--- config.mk ---
export PLATFORM = asap7
export DESIGN_NAME = instruction_fetch_flat
export DESIGN_NICKNAME = d
export VERILOG_FILES = /design/src/rtl/instruction_fetch_if.sv /design/src/rtl/instruction_fetch.sv /design/src/flat_wrapper.sv
export SDC_FILE = /design/constraint.sdc
export NUM_CORES = 1
export LEC_CHECK = 0
export BUFFER_PORTS_ARGS = -buffer_cell BUFx2_ASAP7_75t_R
export CAP_MARGIN = 10
export CORE_ASPECT_RATIO = 1.1
export CORE_MARGIN = 1
export CORE_UTILIZATION = 45
export CORNER = TC
export DETAILED_ROUTE_END_ITERATION = 7
export MAX_ROUTING_LAYER = M5
export PLACE_DENSITY = 0.7
export SLEW_MARGIN = 20
export SYNTH_ARGS = -nofsm -noshare
export SYNTH_HDL_FRONTEND = slang
export SYNTH_SLANG_ARGS = --single-unit
--- constraint.sdc ---
# times in ps, capacitances in fF
create_clock -name clock -period 410 [get_ports clock]
set_input_delay 41 -clock clock [delete_from_list [all_inputs] [get_ports clock]]
set_output_delay 41 -clock clock [all_outputs]
set_load 2 [all_outputs]
--- src/rtl/instruction_fetch_if.sv ---
// Instruction-memory fetch bus.
//   imem_req   : fetch stage -> memory, request is active this cycle
//   imem_addr  : fetch stage -> memory, fetch address (the current PC)
//   imem_ready : memory -> fetch stage, request accepted and data valid
//   imem_rdata : memory -> fetch stage, 32-bit instruction word
// Handshake: a transfer happens in exactly the cycle where imem_req and
// imem_ready are both 1. imem_rdata is sampled in that cycle. Nothing is
// outstanding after it. imem_addr is meaningful whenever imem_req is 1.
interface instruction_fetch_if;
  logic        imem_req;
  logic [63:0] imem_addr;
  logic        imem_ready;
  logic [31:0] imem_rdata;

  modport master (
    output imem_req,
    output imem_addr,
    input  imem_ready,
    input  imem_rdata
  );

  modport slave (
    input  imem_req,
    input  imem_addr,
    output imem_ready,
    output imem_rdata
  );
endinterface

--- src/rtl/instruction_fetch.sv ---
// IF stage of the pipelined ARMv8 core. Owns the PC, fetches instructions
// over the imem bus and drives the IF/ID pipeline register.
// Ports:
//   clock, reset      : single clock, synchronous active-high reset
//   stall             : hazard unit hold of IF/ID and PC
//   branch_taken      : redirect fetch to branch_target and flush IF/ID
//   branch_target     : redirect address (used as given)
//   imem              : fetch bus (master side)
//   instruction       : IF/ID instruction word
//   PC_out            : IF/ID PC of that instruction
//   PC_plus4_out      : IF/ID PC_out + 4 (branch-link value)
//   valid             : IF/ID holds a real instruction (0 = bubble)
//   state_dbg         : FSM state, 0 = S_REQ, 1 = S_HOLD
module instruction_fetch #(
  parameter logic [63:0] RESET_PC  = 64'h0,
  parameter logic [31:0] NOP_INSTR = 32'hD503201F
) (
  input  logic                       clock,
  input  logic                       reset,
  input  logic                       stall,
  input  logic                       branch_taken,
  input  logic [63:0]                branch_target,
  instruction_fetch_if.master        imem,
  output logic [31:0]                instruction,
  output logic [63:0]                PC_out,
  output logic [63:0]                PC_plus4_out,
  output logic                       valid,
  output logic                       state_dbg
);

  typedef enum logic {
    S_REQ  = 1'b0,
    S_HOLD = 1'b1
  } state_t;

  state_t      state_q, state_d;
  logic [63:0] pc_q, pc_d;
  logic [31:0] buf_word_q, buf_word_d;
  logic [63:0] buf_pc_q, buf_pc_d;
  logic [31:0] instr_q, instr_d;
  logic [63:0] pc_out_q, pc_out_d;
  logic [63:0] pc_p4_q, pc_p4_d;
  logic        valid_q, valid_d;

  logic        transfer;
  logic [63:0] pc_plus4;

  // Request is gated by reset so the bus is quiet while reset is held.
  assign imem.imem_req  = (state_q == S_REQ) && !reset;
  assign imem.imem_addr = pc_q;
  assign transfer       = imem.imem_req && imem.imem_ready;
  assign pc_plus4       = pc_q + 64'd4;  // wraps modulo 2^64

  always_comb begin
    state_d    = state_q;
    pc_d       = pc_q;
    buf_word_d = buf_word_q;
    buf_pc_d   = buf_pc_q;
    instr_d    = instr_q;
    pc_out_d   = pc_out_q;
    pc_p4_d    = pc_p4_q;
    valid_d    = valid_q;

    if (branch_taken) begin
      // Redirect beats stall; any same-cycle transfer and the hold
      // buffer are discarded. PC_out/PC_plus4_out keep their values.
      pc_d    = branch_target;
      state_d = S_REQ;
      instr_d = NOP_INSTR;
      valid_d = 1'b0;
    end else begin
      unique case (state_q)
        S_REQ: begin
          if (transfer) begin
            pc_d = pc_plus4;
            if (stall) begin
              // Word is accepted but IF/ID is frozen: park it.
              buf_word_d = imem.imem_rdata;
              buf_pc_d   = pc_q;
              state_d    = S_HOLD;
            end else begin
              instr_d  = imem.imem_rdata;
              pc_out_d = pc_q;
              pc_p4_d  = pc_plus4;
              valid_d  = 1'b1;
            end
          end else if (!stall) begin
            instr_d = NOP_INSTR;
            valid_d = 1'b0;
          end
        end
        S_HOLD: begin
          if (!stall) begin
            // PC already advanced past the buffered word.
            instr_d  = buf_word_q;
            pc_out_d = buf_pc_q;
            pc_p4_d  = buf_pc_q + 64'd4;
            valid_d  = 1'b1;
            state_d  = S_REQ;
          end
        end
        default: state_d = S_REQ;
      endcase
    end
  end

  always_ff @(posedge clock) begin
    if (reset) begin
      state_q    <= S_REQ;
      pc_q       <= RESET_PC;
      buf_word_q <= '0;
      buf_pc_q   <= '0;
      instr_q    <= NOP_INSTR;
      pc_out_q   <= '0;
      pc_p4_q    <= '0;
      valid_q    <= 1'b0;
    end else begin
      state_q    <= state_d;
      pc_q       <= pc_d;
      buf_word_q <= buf_word_d;
      buf_pc_q   <= buf_pc_d;
      instr_q    <= instr_d;
      pc_out_q   <= pc_out_d;
      pc_p4_q    <= pc_p4_d;
      valid_q    <= valid_d;
    end
  end

  assign instruction  = instr_q;
  assign PC_out       = pc_out_q;
  assign PC_plus4_out = pc_p4_q;
  assign valid        = valid_q;
  assign state_dbg    = state_q;

endmodule

--- src/flat_wrapper.sv ---
// flat-port wrapper written by rule: the top's interface ports become plain ports
module instruction_fetch_flat 
#(
  parameter logic [63:0] RESET_PC  = 64'h0,
  parameter logic [31:0] NOP_INSTR = 32'hD503201F
)
  (clock, reset, stall, branch_taken, branch_target, instruction, PC_out, PC_plus4_out, valid, state_dbg, imem_imem_req, imem_imem_addr, imem_imem_ready, imem_imem_rdata);
  instruction_fetch_if imem_i ();
  input  logic clock;
  input  logic reset;
  input  logic stall;
  input  logic branch_taken;
  input  logic [63:0] branch_target;
  output logic [31:0] instruction;
  output logic [63:0] PC_out;
  output logic [63:0] PC_plus4_out;
  output logic valid;
  output logic state_dbg;
  output wire logic [$bits(imem_i.imem_req)-1:0] imem_imem_req;
  output wire logic [$bits(imem_i.imem_addr)-1:0] imem_imem_addr;
  input wire logic [$bits(imem_i.imem_ready)-1:0] imem_imem_ready;
  input wire logic [$bits(imem_i.imem_rdata)-1:0] imem_imem_rdata;
  assign imem_imem_req = imem_i.imem_req;
  assign imem_imem_addr = imem_i.imem_addr;
  assign imem_i.imem_ready = imem_imem_ready;
  assign imem_i.imem_rdata = imem_imem_rdata;
  instruction_fetch #(.RESET_PC(RESET_PC), .NOP_INSTR(NOP_INSTR)) u_core (.clock(clock), .reset(reset), .stall(stall), .branch_taken(branch_taken), .branch_target(branch_target), .imem(imem_i), .instruction(instruction), .PC_out(PC_out), .PC_plus4_out(PC_plus4_out), .valid(valid), .state_dbg(state_dbg));
endmodule
==> impl_metrics.ini, run 1 <==
[finish]
synthToLayoutAreaGrowth_pct = 18.0
num_antenna_cells = 0
final_net_count = 2550
layout-drive-gt1-share_pct = 48.0

[routing]
viasPerCell = 8.13
route.m3.wl_mm = 3.72
detail_route.wirelength.m2_mm = 2.76
route.detailed.wl_per_inst_microns = 2.90
detailedRoute.firstPassIterationCount = 5
initialDrtViolationCount = 543
vias = 21500
drc_errors = 0
m4_wirelength_microns = 888
ant_nets = 0
postRouteWirelength_mm = 7.66

[min_path]
hold_start = branch_target[16]
min_delay_path_depth = 4
hold_path_class = in -> reg
hold_end = u_core.imem.imem_addr[16]

[synth]
syn-mean-instance-area_sq_um = 0.127
synth.largest_area_cell = DFFHQNx1_ASAP7_75t_R
main_combinational_cell_family_by_area_after_synthesis = compound AO/OA/AOI/OAI gates
synth_largest_type_area_fraction_pct = 36.0
simple_gate_share_of_the_synthesized_area_pct = 20.4
synth-xor-area-share_pct = 4.09
synth.lib_cells_used.distinct = 34
synth-warning-count = 1
synth_compound_gate_area_share_pct = 29.7
post-synth-top-count-cell = DFFHQNx1_ASAP7_75t_R
netlist_top_cells_count = 320 x DFFHQNx1_ASAP7_75t_R, 259 x INVx1_ASAP7_75t_R, 253 x OA211x2_ASAP7_75t_R, 187 x BUFx2_ASAP7_75t_R, 134 x NAND2x1_ASAP7_75t_R
synth_fa_ha_area_share_pct = 0
synth-main-ff-cell = DFFHQNx1_ASAP7_75t_R
synth.cell_area_sq_um = 259
syn-num-nets = 2140
netlist_top_cells_area = DFFHQNx1_ASAP7_75t_R 36%, OA211x2_ASAP7_75t_R 11%, AOI211x1_ASAP7_75t_R 5.8%
ys_ff_latch = 320
synthArstFlopShare_pct = 0
synth.yosys.seq_area_share_pct = 36.0
synthesis.instances = 2039

[power]
peakVddDrop_mv = 3.77
leakage_nw = 297
p_per_area_mw_per_mm2 = 6890

[cts]
numCtsBuffers = 19
clock_tree_root_buffer_cell = BUFx8_ASAP7_75t_R
number_of_buffers_inserted_by_post_cts_setup_repair = 0
ctsResizeCount = 0
ctsLongestPathBuffers = 3
clk_pin_slew_worst_paths_ps = 18
clock_latency_ps = 91
clock_sinks = 320
cts_tree = done
ctsHtreeMaxLevel = 1

[sta]
fin_worst_skew_ps = 10.6
final.period_utilization_pct = 97.9
finalWorstSetupSlack_ps = 8.55
max_freq_mhz = 2490
report.final.slew_viol_count = 0
hold_viol_final = 0
slew_headroom_pct = 28.0
worst-slew-pin-transition_ps = 230
totalNegativeSetupSlack_ps = 0
unrepaired_setup_endpoints_after_global_routing = no
finalWorstPathRequiredPeriod_ps = 401
finalSetupViolations = 0

[worst_setup_path]
timing.critical_path.slowest_stage_cell = OR4x1_ASAP7_75t_R
r2r_slack_ps = 9
required_time_worst_endpoint_ps = 490
crit_path_max_fanout = 7
crit_top_cell = OR4x1_ASAP7_75t_R
timing.reg2reg.worst_path_depth = 8
timing.critical_path.arrival_ps = 482
crit_path_end_kind = flip-flop
r2r-start = u_core.buf_pc_q[35]
timing.critical_path.cells = OR4x1 > OR5x1 > OR4x1 > BUFx3 > OR3x1 > XNOR2x2 > AOI22x1 > OA211x2
critPathKind = reg -> reg
worst_path_largest_cell_delay_ps = 63
r2r_end = u_core.PC_plus4_out[41]
critical_path.startpoint_type = flip-flop

[grt]
grt_overflow = 0
grt_pass1_wl_mm = 11.2
pin_count_of_the_biggest_net_entering_global_routing = 192
gr-usage-all-layers_pct = 17.1
grt_pass1_vias = 19200

[placed_design]
hpwl_mm = 5.49
post-place-ws_ps = 21.3
port-buffer-count = 327
gpl.final_weighted_congestion = 0.698

[floorplan]
io_pins = 328
placeableCoreArea_sq_um = 567
rows = 92
initial_utilization_pct = 45.7
design.die.area_sq_um = 676
die_width_microns = 24.9
die_h_microns = 27.2

[run]
cap_viol_max_count = 0

[status]
status = finished clean
cells by family (layout without fill, tap and decap cells):
family / count (synthesis) / after routing
AOI/OAI and AO/OA: 627 / 627
and+or+nand+nor: 576 / 576
buffers and inverters: 450 / 872
DFF: 320 / 320
xor gates and xnor gates: 66 / 66
layout make-up:
class / count / area, sq um
clock buffer: 27 / 7.81
clock inverter: 6 / 0.496
fill: 2888 / 261
inverter: 259 / 11.4
multi-input combinational: 1269 / 141
sequential: 320 / 93.3
tap: 184 / 5.37
timing repair buffer: 580 / 46.9
cell usage in the layout, fill, tap and decap left out, types with 3 or more instances in the layout:
cell and count:
OR4x1_ASAP7_75t_R 74, INVx3_ASAP7_75t_R 4, NOR2x1_ASAP7_75t_R 32, BUFx16f_ASAP7_75t_R 16
OAI21x1_ASAP7_75t_R 52, AOI22x1_ASAP7_75t_R 16, OR3x1_ASAP7_75t_R 91, AO32x1_ASAP7_75t_R 7
OR5x1_ASAP7_75t_R 21, BUFx24_ASAP7_75t_R 9, XOR2x2_ASAP7_75t_R 9, AO221x1_ASAP7_75t_R 28
NOR3x1_ASAP7_75t_R 11, DFFHQNx1_ASAP7_75t_R 319, BUFx6f_ASAP7_75t_R 7, AND2x2_ASAP7_75t_R 48
NAND2x1_ASAP7_75t_R 134, AOI21x1_ASAP7_75t_R 15, OA31x2_ASAP7_75t_R 4, BUFx2_ASAP7_75t_R 449
OA21x2_ASAP7_75t_R 60, BUFx8_ASAP7_75t_R 3, AND3x1_ASAP7_75t_R 37, INVx1_ASAP7_75t_R 256
AO21x1_ASAP7_75t_R 93, BUFx10_ASAP7_75t_R 5, AOI221x1_ASAP7_75t_R 5, OR2x2_ASAP7_75t_R 127
OA211x2_ASAP7_75t_R 253, BUFx3_ASAP7_75t_R 115, XNOR2x2_ASAP7_75t_R 56, AOI211x1_ASAP7_75t_R 86
flip-flops by register name (all words and copies together), names as in the netlist:
signal	cells
u_core.instruction	32
u_core.valid	1
u_core.state_dbg	1
u_core.buf_word_q	32
u_core.buf_pc_q	64
u_core.PC_out	62
u_core.PC_plus4_out	64
u_core.imem.imem_addr	64
where the power goes:
group / internal, mW / switching (mW)
logic: 0.169 / 0.175
clock network: 0.412 / 0.346
registers: 0.975 / 0.0320
total: 1.56 / 0.553
metrics by stage:
step	power [mW]	cells	utilization, %	instance area (sq um)	hold slack [ps]
CTS	2.10	2628	53.4	303	0.0964
floorplan	1.26	2039	-	259	48.3
finish	2.11	2645	53.9	306	2.97
detailed placement	1.36	2484	50.5	287	52.6
global placement	1.35	2484	50.5	287	52.0
global route	2.15	2645	53.9	306	0.0114
critical path, delay by kind of cell, from the launching register on:
family	cells	cell delay, ps
compound gates	2	51
xor+xnor	1	37
buf+inv	1	38
flops	1	55
simple gates	4	209
metal layers:
metal | part of all wire, % | GRT usage (%)
M7 | 0 | -
M6 | 0 | -
M5 | 3.9 | 3.27
M4 | 12 | 3.04
M3 | 48 | 26.9
M2 | 36 | 30.7
repair_timing:
| item | 4_1_cts | 5_1_grt |
|---|---|---|
| setup endpoints to repair | 0 | 0 |
| hold buffers | 111 | 12 |
| endpoints found under the hold margin | 83 | 12 |
how the worst max path moves through the flow:
stage,start,endpoint,slack [ps]
4_1_cts,u_core.imem.imem_addr[7],u_core.imem.imem_addr[34],12
3_5_place_dp,u_core.buf_pc_q[34],u_core.PC_plus4_out[41],21
3_3_place_gp,u_core.buf_pc_q[34],u_core.PC_plus4_out[41],23
6_report,u_core.buf_pc_q[35],u_core.PC_plus4_out[41],9
5_1_grt,u_core.imem.imem_addr[7],u_core.imem.imem_addr[34],2
2_1_floorplan,u_core.buf_pc_q[2],u_core.PC_plus4_out[62],16
Power figures use the tool's default switching activity.
==> run 2: changes to the inputs <==
--- a/config.mk
+++ b/config.mk
@@ -11,9 +11,10 @@
 export CORE_MARGIN = 1
 export CORE_UTILIZATION = 45
 export CORNER = TC
+export CTS_BUF_LIST = BUFx8_ASAP7_75t_R
 export DETAILED_ROUTE_END_ITERATION = 7
 export MAX_ROUTING_LAYER = M5
-export PLACE_DENSITY = 0.7
+export PLACE_DENSITY = 0.67
 export SLEW_MARGIN = 20
 export SYNTH_ARGS = -nofsm -noshare
 export SYNTH_HDL_FRONTEND = slang
==> constraint.sdc (replaced) <==
# times in ps, capacitances in fF
create_clock -name clock -period 470 [get_ports clock]
set_input_delay 47 -clock clock [delete_from_list [all_inputs] [get_ports clock]]
set_output_delay 47 -clock clock [all_outputs]
set_load 2 [all_outputs]
==> run 2 against run 1 <==
Net effect:
- cell count decreased by 3.1%
- routed wire length down 1.3%
- final area fell by 2.9%
- via count down 1.4%
- largest power group unchanged
- clock power is 5.9% lower
- fmax shrank 8.7%
- core utilization down 1.6 points
- worst setup slack gained 22 ps
- die area did not move
- critical path depth fell by 1
- count of clock-buffer cells in the layout increased by 27
==> impl_metrics.ini, run 2 (synthesized netlist as in run 1, its figures left out) <==
[worst_setup_path]
crit_top_cell = OR4x1_ASAP7_75t_R
critical_path.startpoint_type = flip-flop
worst-path-stages = 7
critPathKind = reg -> reg
timing.critical_path.arrival_ps = 504
timing.reg2reg.worst_path_depth = 7
r2r-start = u_core.buf_pc_q[7]
critical-path-top-delay-family = simple AND/OR/NAND/NOR gates
r2r_slack_ps = 30
crit_path_max_fanout = 11
r2r_end = u_core.PC_plus4_out[62]
timing.critical_path.slowest_stage_cell = OR4x1_ASAP7_75t_R
critical_path_buf_inv_count = 0
timing.critical_path.cells = OR4x1 > OR3x1 > OR4x1 > OR4x1 > OR4x1 > OA211x2 > AOI221x1
required_time_worst_endpoint_ps = 535
crit_path_end_kind = flip-flop
worst_path_largest_cell_delay_ps = 78

[finish]
most_common_cell_after_layout_fill_and_taps_aside = BUFx2_ASAP7_75t_R
synthToLayoutAreaGrowth_pct = 14.6
final_net_count = 2446
layout-drive-gt1-share_pct = 45.6
fillCellCount = 2960
postLayoutCellArea_sq_um = 297
utilization_pct = 52.4
mostFrequentLayoutCells = 397 x BUFx2_ASAP7_75t_R, 319 x DFFHQNx1_ASAP7_75t_R, 269 x INVx1_ASAP7_75t_R
num_antenna_cells = 0

[floorplan]
design.die.area_sq_um = 676
io_pins = 328
die_width_microns = 24.9
initial_utilization_pct = 45.7
rows = 92
placeableCoreArea_sq_um = 567
die_h_microns = 27.2

[sta]
finalHoldWorstSlack_ps = 3.50
finalSetupViolations = 0
fin_worst_skew_ps = 6.65
final.period_utilization_pct = 93.5
totalNegativeSetupSlack_ps = 0
slew_headroom_pct = 21.2
unrepaired_setup_endpoints_after_global_routing = no
hold_viol_final = 0
finalWorstPathRequiredPeriod_ps = 440
finalWorstSetupSlack_ps = 30.3
max_freq_mhz = 2270
report.final.slew_viol_count = 0
worst-slew-pin-transition_ps = 252

[cts]
ctsResizeCount = 0
cts_tree = done
clock_sinks = 320
clk_pin_slew_worst_paths_ps = 15
clock_latency_ps = 87
ctsLongestPathBuffers = 3
ctsHtreeMaxLevel = 2
numCtsBuffers = 41
number_of_buffers_inserted_by_post_cts_setup_repair = 0
postCtsHoldBufs = 69
clock_tree_root_buffer_cell = BUFx8_ASAP7_75t_R

[power]
p_per_area_mw_per_mm2 = 6300
peakVddDrop_mv = 1.83
leakage_nw = 280

[routing]
initialDrtViolationCount = 595
detail_route.wirelength.m2_mm = 2.85
route.m3.wl_mm = 3.63
ant_nets = 0
route.detailed.wl_per_inst_microns = 2.95
detailedRoute.firstPassIterationCount = 4
vias = 21200
drc_errors = 0
postRouteWirelength_mm = 7.57
m4_wirelength_microns = 814
viasPerCell = 8.28

[grt]
pin_count_of_the_biggest_net_entering_global_routing = 192
grt_overflow = 0
gr-usage-all-layers_pct = 17.0
grt_pass1_vias = 18800
grt_pass1_wl_mm = 11.1

[min_path]
hold_start = branch_target[29]
min_delay_path_depth = 4
hold_path_class = in -> reg
hold_end = u_core.imem.imem_addr[29]

[status]
status = finished clean

[placed_design]
port-buffer-count = 327
post-place-ws_ps = 43.3
dpl-instance-area_sq_um = 280
gpl.final_weighted_congestion = 0.675
hpwl_mm = 5.33

[run]
cap_viol_max_count = 0
## run 2: metal layers
layer,share of wire [%],GRT usage (%)
M2,38,30.5
M7,0,-
M3,48,26.5
M6,0,-
M4,11,3.26
M5,3.7,3.09
## run 2: metrics by stage
step / cells / power [mW]
floorplan: 2039 / 1.10
global placement: 2411 / 1.17
detailed placement: 2411 / 1.17
CTS: 2556 / 1.87
global route: 2562 / 1.92
finish: 2562 / 1.87
## run 2: how the worst max path moves through the flow
stage,startpoint,to
floorplan,u_core.buf_pc_q[2],u_core.PC_plus4_out[62]
global placement,u_core.buf_pc_q[7],u_core.PC_plus4_out[49]
detailed placement,u_core.buf_pc_q[7],u_core.PC_plus4_out[49]
CTS,u_core.buf_pc_q[7],u_core.PC_plus4_out[62]
global route,u_core.buf_pc_q[7],u_core.PC_plus4_out[62]
finish,u_core.buf_pc_q[7],u_core.PC_plus4_out[62]
## run 2: worst reg2reg max path: stages, from the launching register on
cell and delay, ps:
DFFHQNx1_ASAP7_75t_R 69, OR4x1_ASAP7_75t_R 59, OR3x1_ASAP7_75t_R 43, OR4x1_ASAP7_75t_R 79, OR4x1_ASAP7_75t_R 73, OR4x1_ASAP7_75t_R 44, OA211x2_ASAP7_75t_R 37, AOI221x1_ASAP7_75t_R 15
## run 2: power by group
part           total, mW  internal, mW  switching [mW]
Sequential         0.894         0.853          0.0405
Combinational      0.266         0.130           0.136
Clock              0.713         0.398           0.314
Total               1.87          1.38           0.490
## run 2: final cells by class
cell class	count	area (sq um)	share of cell area, %
inverter	259	11.4	3.85
sequential	320	93.3	31.4
tap	184	5.37	1.81
multi-input combinational	1269	141	47.3
clock inverter	22	1.21	0.407
timing repair buffer	454	35.7	12.0
clock buffer	54	9.45	3.18
==> run 3: changes to the inputs <==
--- a/config.mk
+++ b/config.mk
@@ -5,6 +5,7 @@
 export SDC_FILE = /design/constraint.sdc
 export NUM_CORES = 1
 export LEC_CHECK = 0
+export ABC_AREA = 1
 export BUFFER_PORTS_ARGS = -buffer_cell BUFx2_ASAP7_75t_R
 export CAP_MARGIN = 10
 export CORE_ASPECT_RATIO = 1.1
@@ -12,6 +13,7 @@
 export CORE_UTILIZATION = 45
 export CORNER = TC
 export CTS_BUF_LIST = BUFx8_ASAP7_75t_R
+export CTS_CLUSTER_DIAMETER = 15
 export DETAILED_ROUTE_END_ITERATION = 7
 export MAX_ROUTING_LAYER = M5
 export PLACE_DENSITY = 0.67
==> run 3 against run 2 <==
Net effect:
- clock skew is 0.074 ps higher
- synthesized cell count is 23% higher
- sequential power is 1% lower
- via count is 7.0% higher
- register-to-register slack better by 31 ps
- core utilization is 1.2 points lower
- worst setup slack better by 30 ps
- fmax is 7.2% higher
- routed wire length is 6.5% higher
- flip-flop and latch count stayed put
- global-route usage is 0.60 points lower
- final area is 10% higher
- largest cell class unchanged
==> impl_metrics.ini, run 3 <==
[sta]
max_freq_mhz = 2440
finalSetupViolations = 0
finalWorstPathRequiredPeriod_ps = 410
final.period_utilization_pct = 87.2
totalNegativeSetupSlack_ps = 0
report.final.slew_viol_count = 0
fin_worst_skew_ps = 6.73
worst-slew-pin-transition_ps = 223
unrepaired_setup_endpoints_after_global_routing = no
hold_viol_final = 0
slew_headroom_pct = 30.3

[cts]
number_of_buffers_inserted_by_post_cts_setup_repair = 0
clock_latency_ps = 88
numCtsBuffers = 41
clock_tree_root_buffer_cell = BUFx8_ASAP7_75t_R
ctsLongestPathBuffers = 3
cts_tree = done
clock_sinks = 320
clk_pin_slew_worst_paths_ps = 16
ctsHtreeMaxLevel = 2

[floorplan]
die_h_microns = 28.6
die_width_microns = 26.2
placeableCoreArea_sq_um = 639
design.die.area_sq_um = 749
initial_utilization_pct = 45.3
io_pins = 328
rows = 98

[synth]
synth-warning-count = 1
netlist_top_cells_count = 374 x INVx1_ASAP7_75t_R, 359 x NOR2x1_ASAP7_75t_R, 335 x NAND2x1_ASAP7_75t_R, 320 x DFFHQNx1_ASAP7_75t_R, 177 x OA21x2_ASAP7_75t_R
synth.yosys.seq_area_share_pct = 32.2
synth.lib_cells_used.distinct = 27
syn-mean-instance-area_sq_um = 0.116
synth.cell_area_sq_um = 289
syn-num-nets = 2606
synth.largest_area_cell = DFFHQNx1_ASAP7_75t_R
synth-main-ff-cell = DFFHQNx1_ASAP7_75t_R
synthesis.instances = 2505
synth_largest_type_area_fraction_pct = 32.2
synthArstFlopShare_pct = 0
post-synth-top-count-cell = INVx1_ASAP7_75t_R
ys_ff_latch = 320
netlist_top_cells_area = DFFHQNx1_ASAP7_75t_R 32%, NOR2x1_ASAP7_75t_R 11%, NAND2x1_ASAP7_75t_R 10%

[placed_design]
hpwl_mm = 5.94
port-buffer-count = 327
dp_cells = 2897
gpl.final_weighted_congestion = 0.737

[worst_setup_path]
timing.reg2reg.worst_path_depth = 7
critical_path_buf_inv_count = 3
timing.critical_path.slowest_stage_cell = BUFx3_ASAP7_75t_R
timing.critical_path.arrival_ps = 363
r2r_slack_ps = 61
timing.critical_path.cells = INVx3 > BUFx3 > BUFx2
critical-path-top-delay-family = buffers and inverters
crit_path_end_kind = primary output
required_time_worst_endpoint_ps = 423
r2r-start = u_core.state_dbg
worst_path_largest_cell_delay_ps = 80
critical_path.startpoint_type = flip-flop
critPathKind = reg -> out
r2r_end = u_core.PC_plus4_out[27]
crit_start = u_core.state_dbg
crit_path_max_fanout = 40

[finish]
layout-drive-gt1-share_pct = 32.8
final_net_count = 2912
synthToLayoutAreaGrowth_pct = 12.9
most_common_cell_after_layout_fill_and_taps_aside = BUFx2_ASAP7_75t_R
fillCellCount = 3406
num_antenna_cells = 0
instances_no_fill = 3035
mostFrequentLayoutCells = 389 x BUFx2_ASAP7_75t_R, 385 x INVx1_ASAP7_75t_R, 359 x NOR2x1_ASAP7_75t_R

[status]
status = finished clean

[routing]
vias = 22700
route.detailed.wl_per_inst_microns = 2.65
detailedRoute.firstPassIterationCount = 4
initialDrtViolationCount = 431
viasPerCell = 7.48
ant_nets = 0
drc_errors = 0
postRouteWirelength_mm = 8.06

[power]
leakage_nw = 297
fin_total_pwr_mw = 1.83
p_per_area_mw_per_mm2 = 5600
peakVddDrop_mv = 2.23

[min_path]
hold_path_class = in -> reg
min_delay_path_depth = 4
hold_start = branch_target[45]
hold_end = u_core.imem.imem_addr[45]

[run]
cap_viol_max_count = 0

[grt]
grt_overflow = 0
grt_pass1_wl_mm = 11.9
pin_count_of_the_biggest_net_entering_global_routing = 181
gr-usage-all-layers_pct = 16.4
grt_pass1_vias = 20600
-- run 3: cell families (layout without fill, tap and decap cells) --
| logic type | after synthesis | after routing | synth area share, % |
|---|---|---|---|
| simple gates | 883 | 883 | 27.8 |
| compound gates | 710 | 710 | 27.1 |
| buf+inv | 541 | 875 | 10.0 |
| flops | 320 | 320 | 32.2 |
| xor+xnor | 51 | 51 | 2.83 |
-- run 3: per-layer routing --
metal	routed length, microns	GRT usage, %	vias up
M7	0	-	-
M6	0	-	0
M5	272	2.90	0
M4	846	3.50	262
M3	3760	24.8	1428
M2	3170	30.1	12300
M1	-	-	8663
-- run 3: timing repair --
item / 4_1_cts / 5_1_grt
endpoints found under the hold margin: 41 / 2
resized for setup: 0 / 0
hold buffers: 61 / 2
-- run 3: through the flow --
stage / util [%] / worst slack [ps] / hold slack [ps] / cell area [sq um]
after floorplan: - / 166 / 51.9 / 289
after global placement: 48.6 / 81.4 / 53.6 / 310
after detailed placement: 48.6 / 79.2 / 53.9 / 310
after CTS: 50.9 / 59.3 / 0.156 / 325
after global routing: 51.2 / 52.7 / 0.270 / 327
final: 51.2 / 60.0 / 3.40 / 327
-- run 3: worst register-to-register path, stage delays in order (launching register included) --
cell and delay (ps):
DFFHQNx3_ASAP7_75t_R 80, BUFx3_ASAP7_75t_R 50, BUFx6f_ASAP7_75t_R 35, BUFx24_ASAP7_75t_R 31, BUFx24_ASAP7_75t_R 87, OR3x1_ASAP7_75t_R 73
AND2x2_ASAP7_75t_R 24, AOI21x1_ASAP7_75t_R 14
-- run 3: layout make-up --
| type | instances | area [sq um] | area share, % |
|---|---|---|---|
| clock buffer | 50 | 8.75 | 2.68 |
| sequential | 320 | 93.3 | 28.6 |
| inverter | 381 | 16.9 | 5.17 |
| clock inverter | 21 | 1.49 | 0.455 |
| multi-input combinational | 1644 | 167 | 51.1 |
| timing repair buffer | 423 | 33.5 | 10.2 |
| tap | 196 | 5.72 | 1.75 |
-- run 3: how the worst max path moves through the flow --
stage,depth (start not counted),endpoint
after floorplan,10,u_core.PC_plus4_out[48]
after global placement,8,u_core.PC_out[31]
after detailed placement,8,u_core.PC_out[32]
after CTS,3,state_dbg
after global routing,3,state_dbg
final,3,state_dbg
-- run 3: where the power goes --
group          internal, mW  total [mW]  switching [mW]  leakage (nW)
logic                 0.123       0.265           0.142           212
registers             0.851       0.885          0.0341          71.0
clock network         0.371       0.681           0.310          13.1
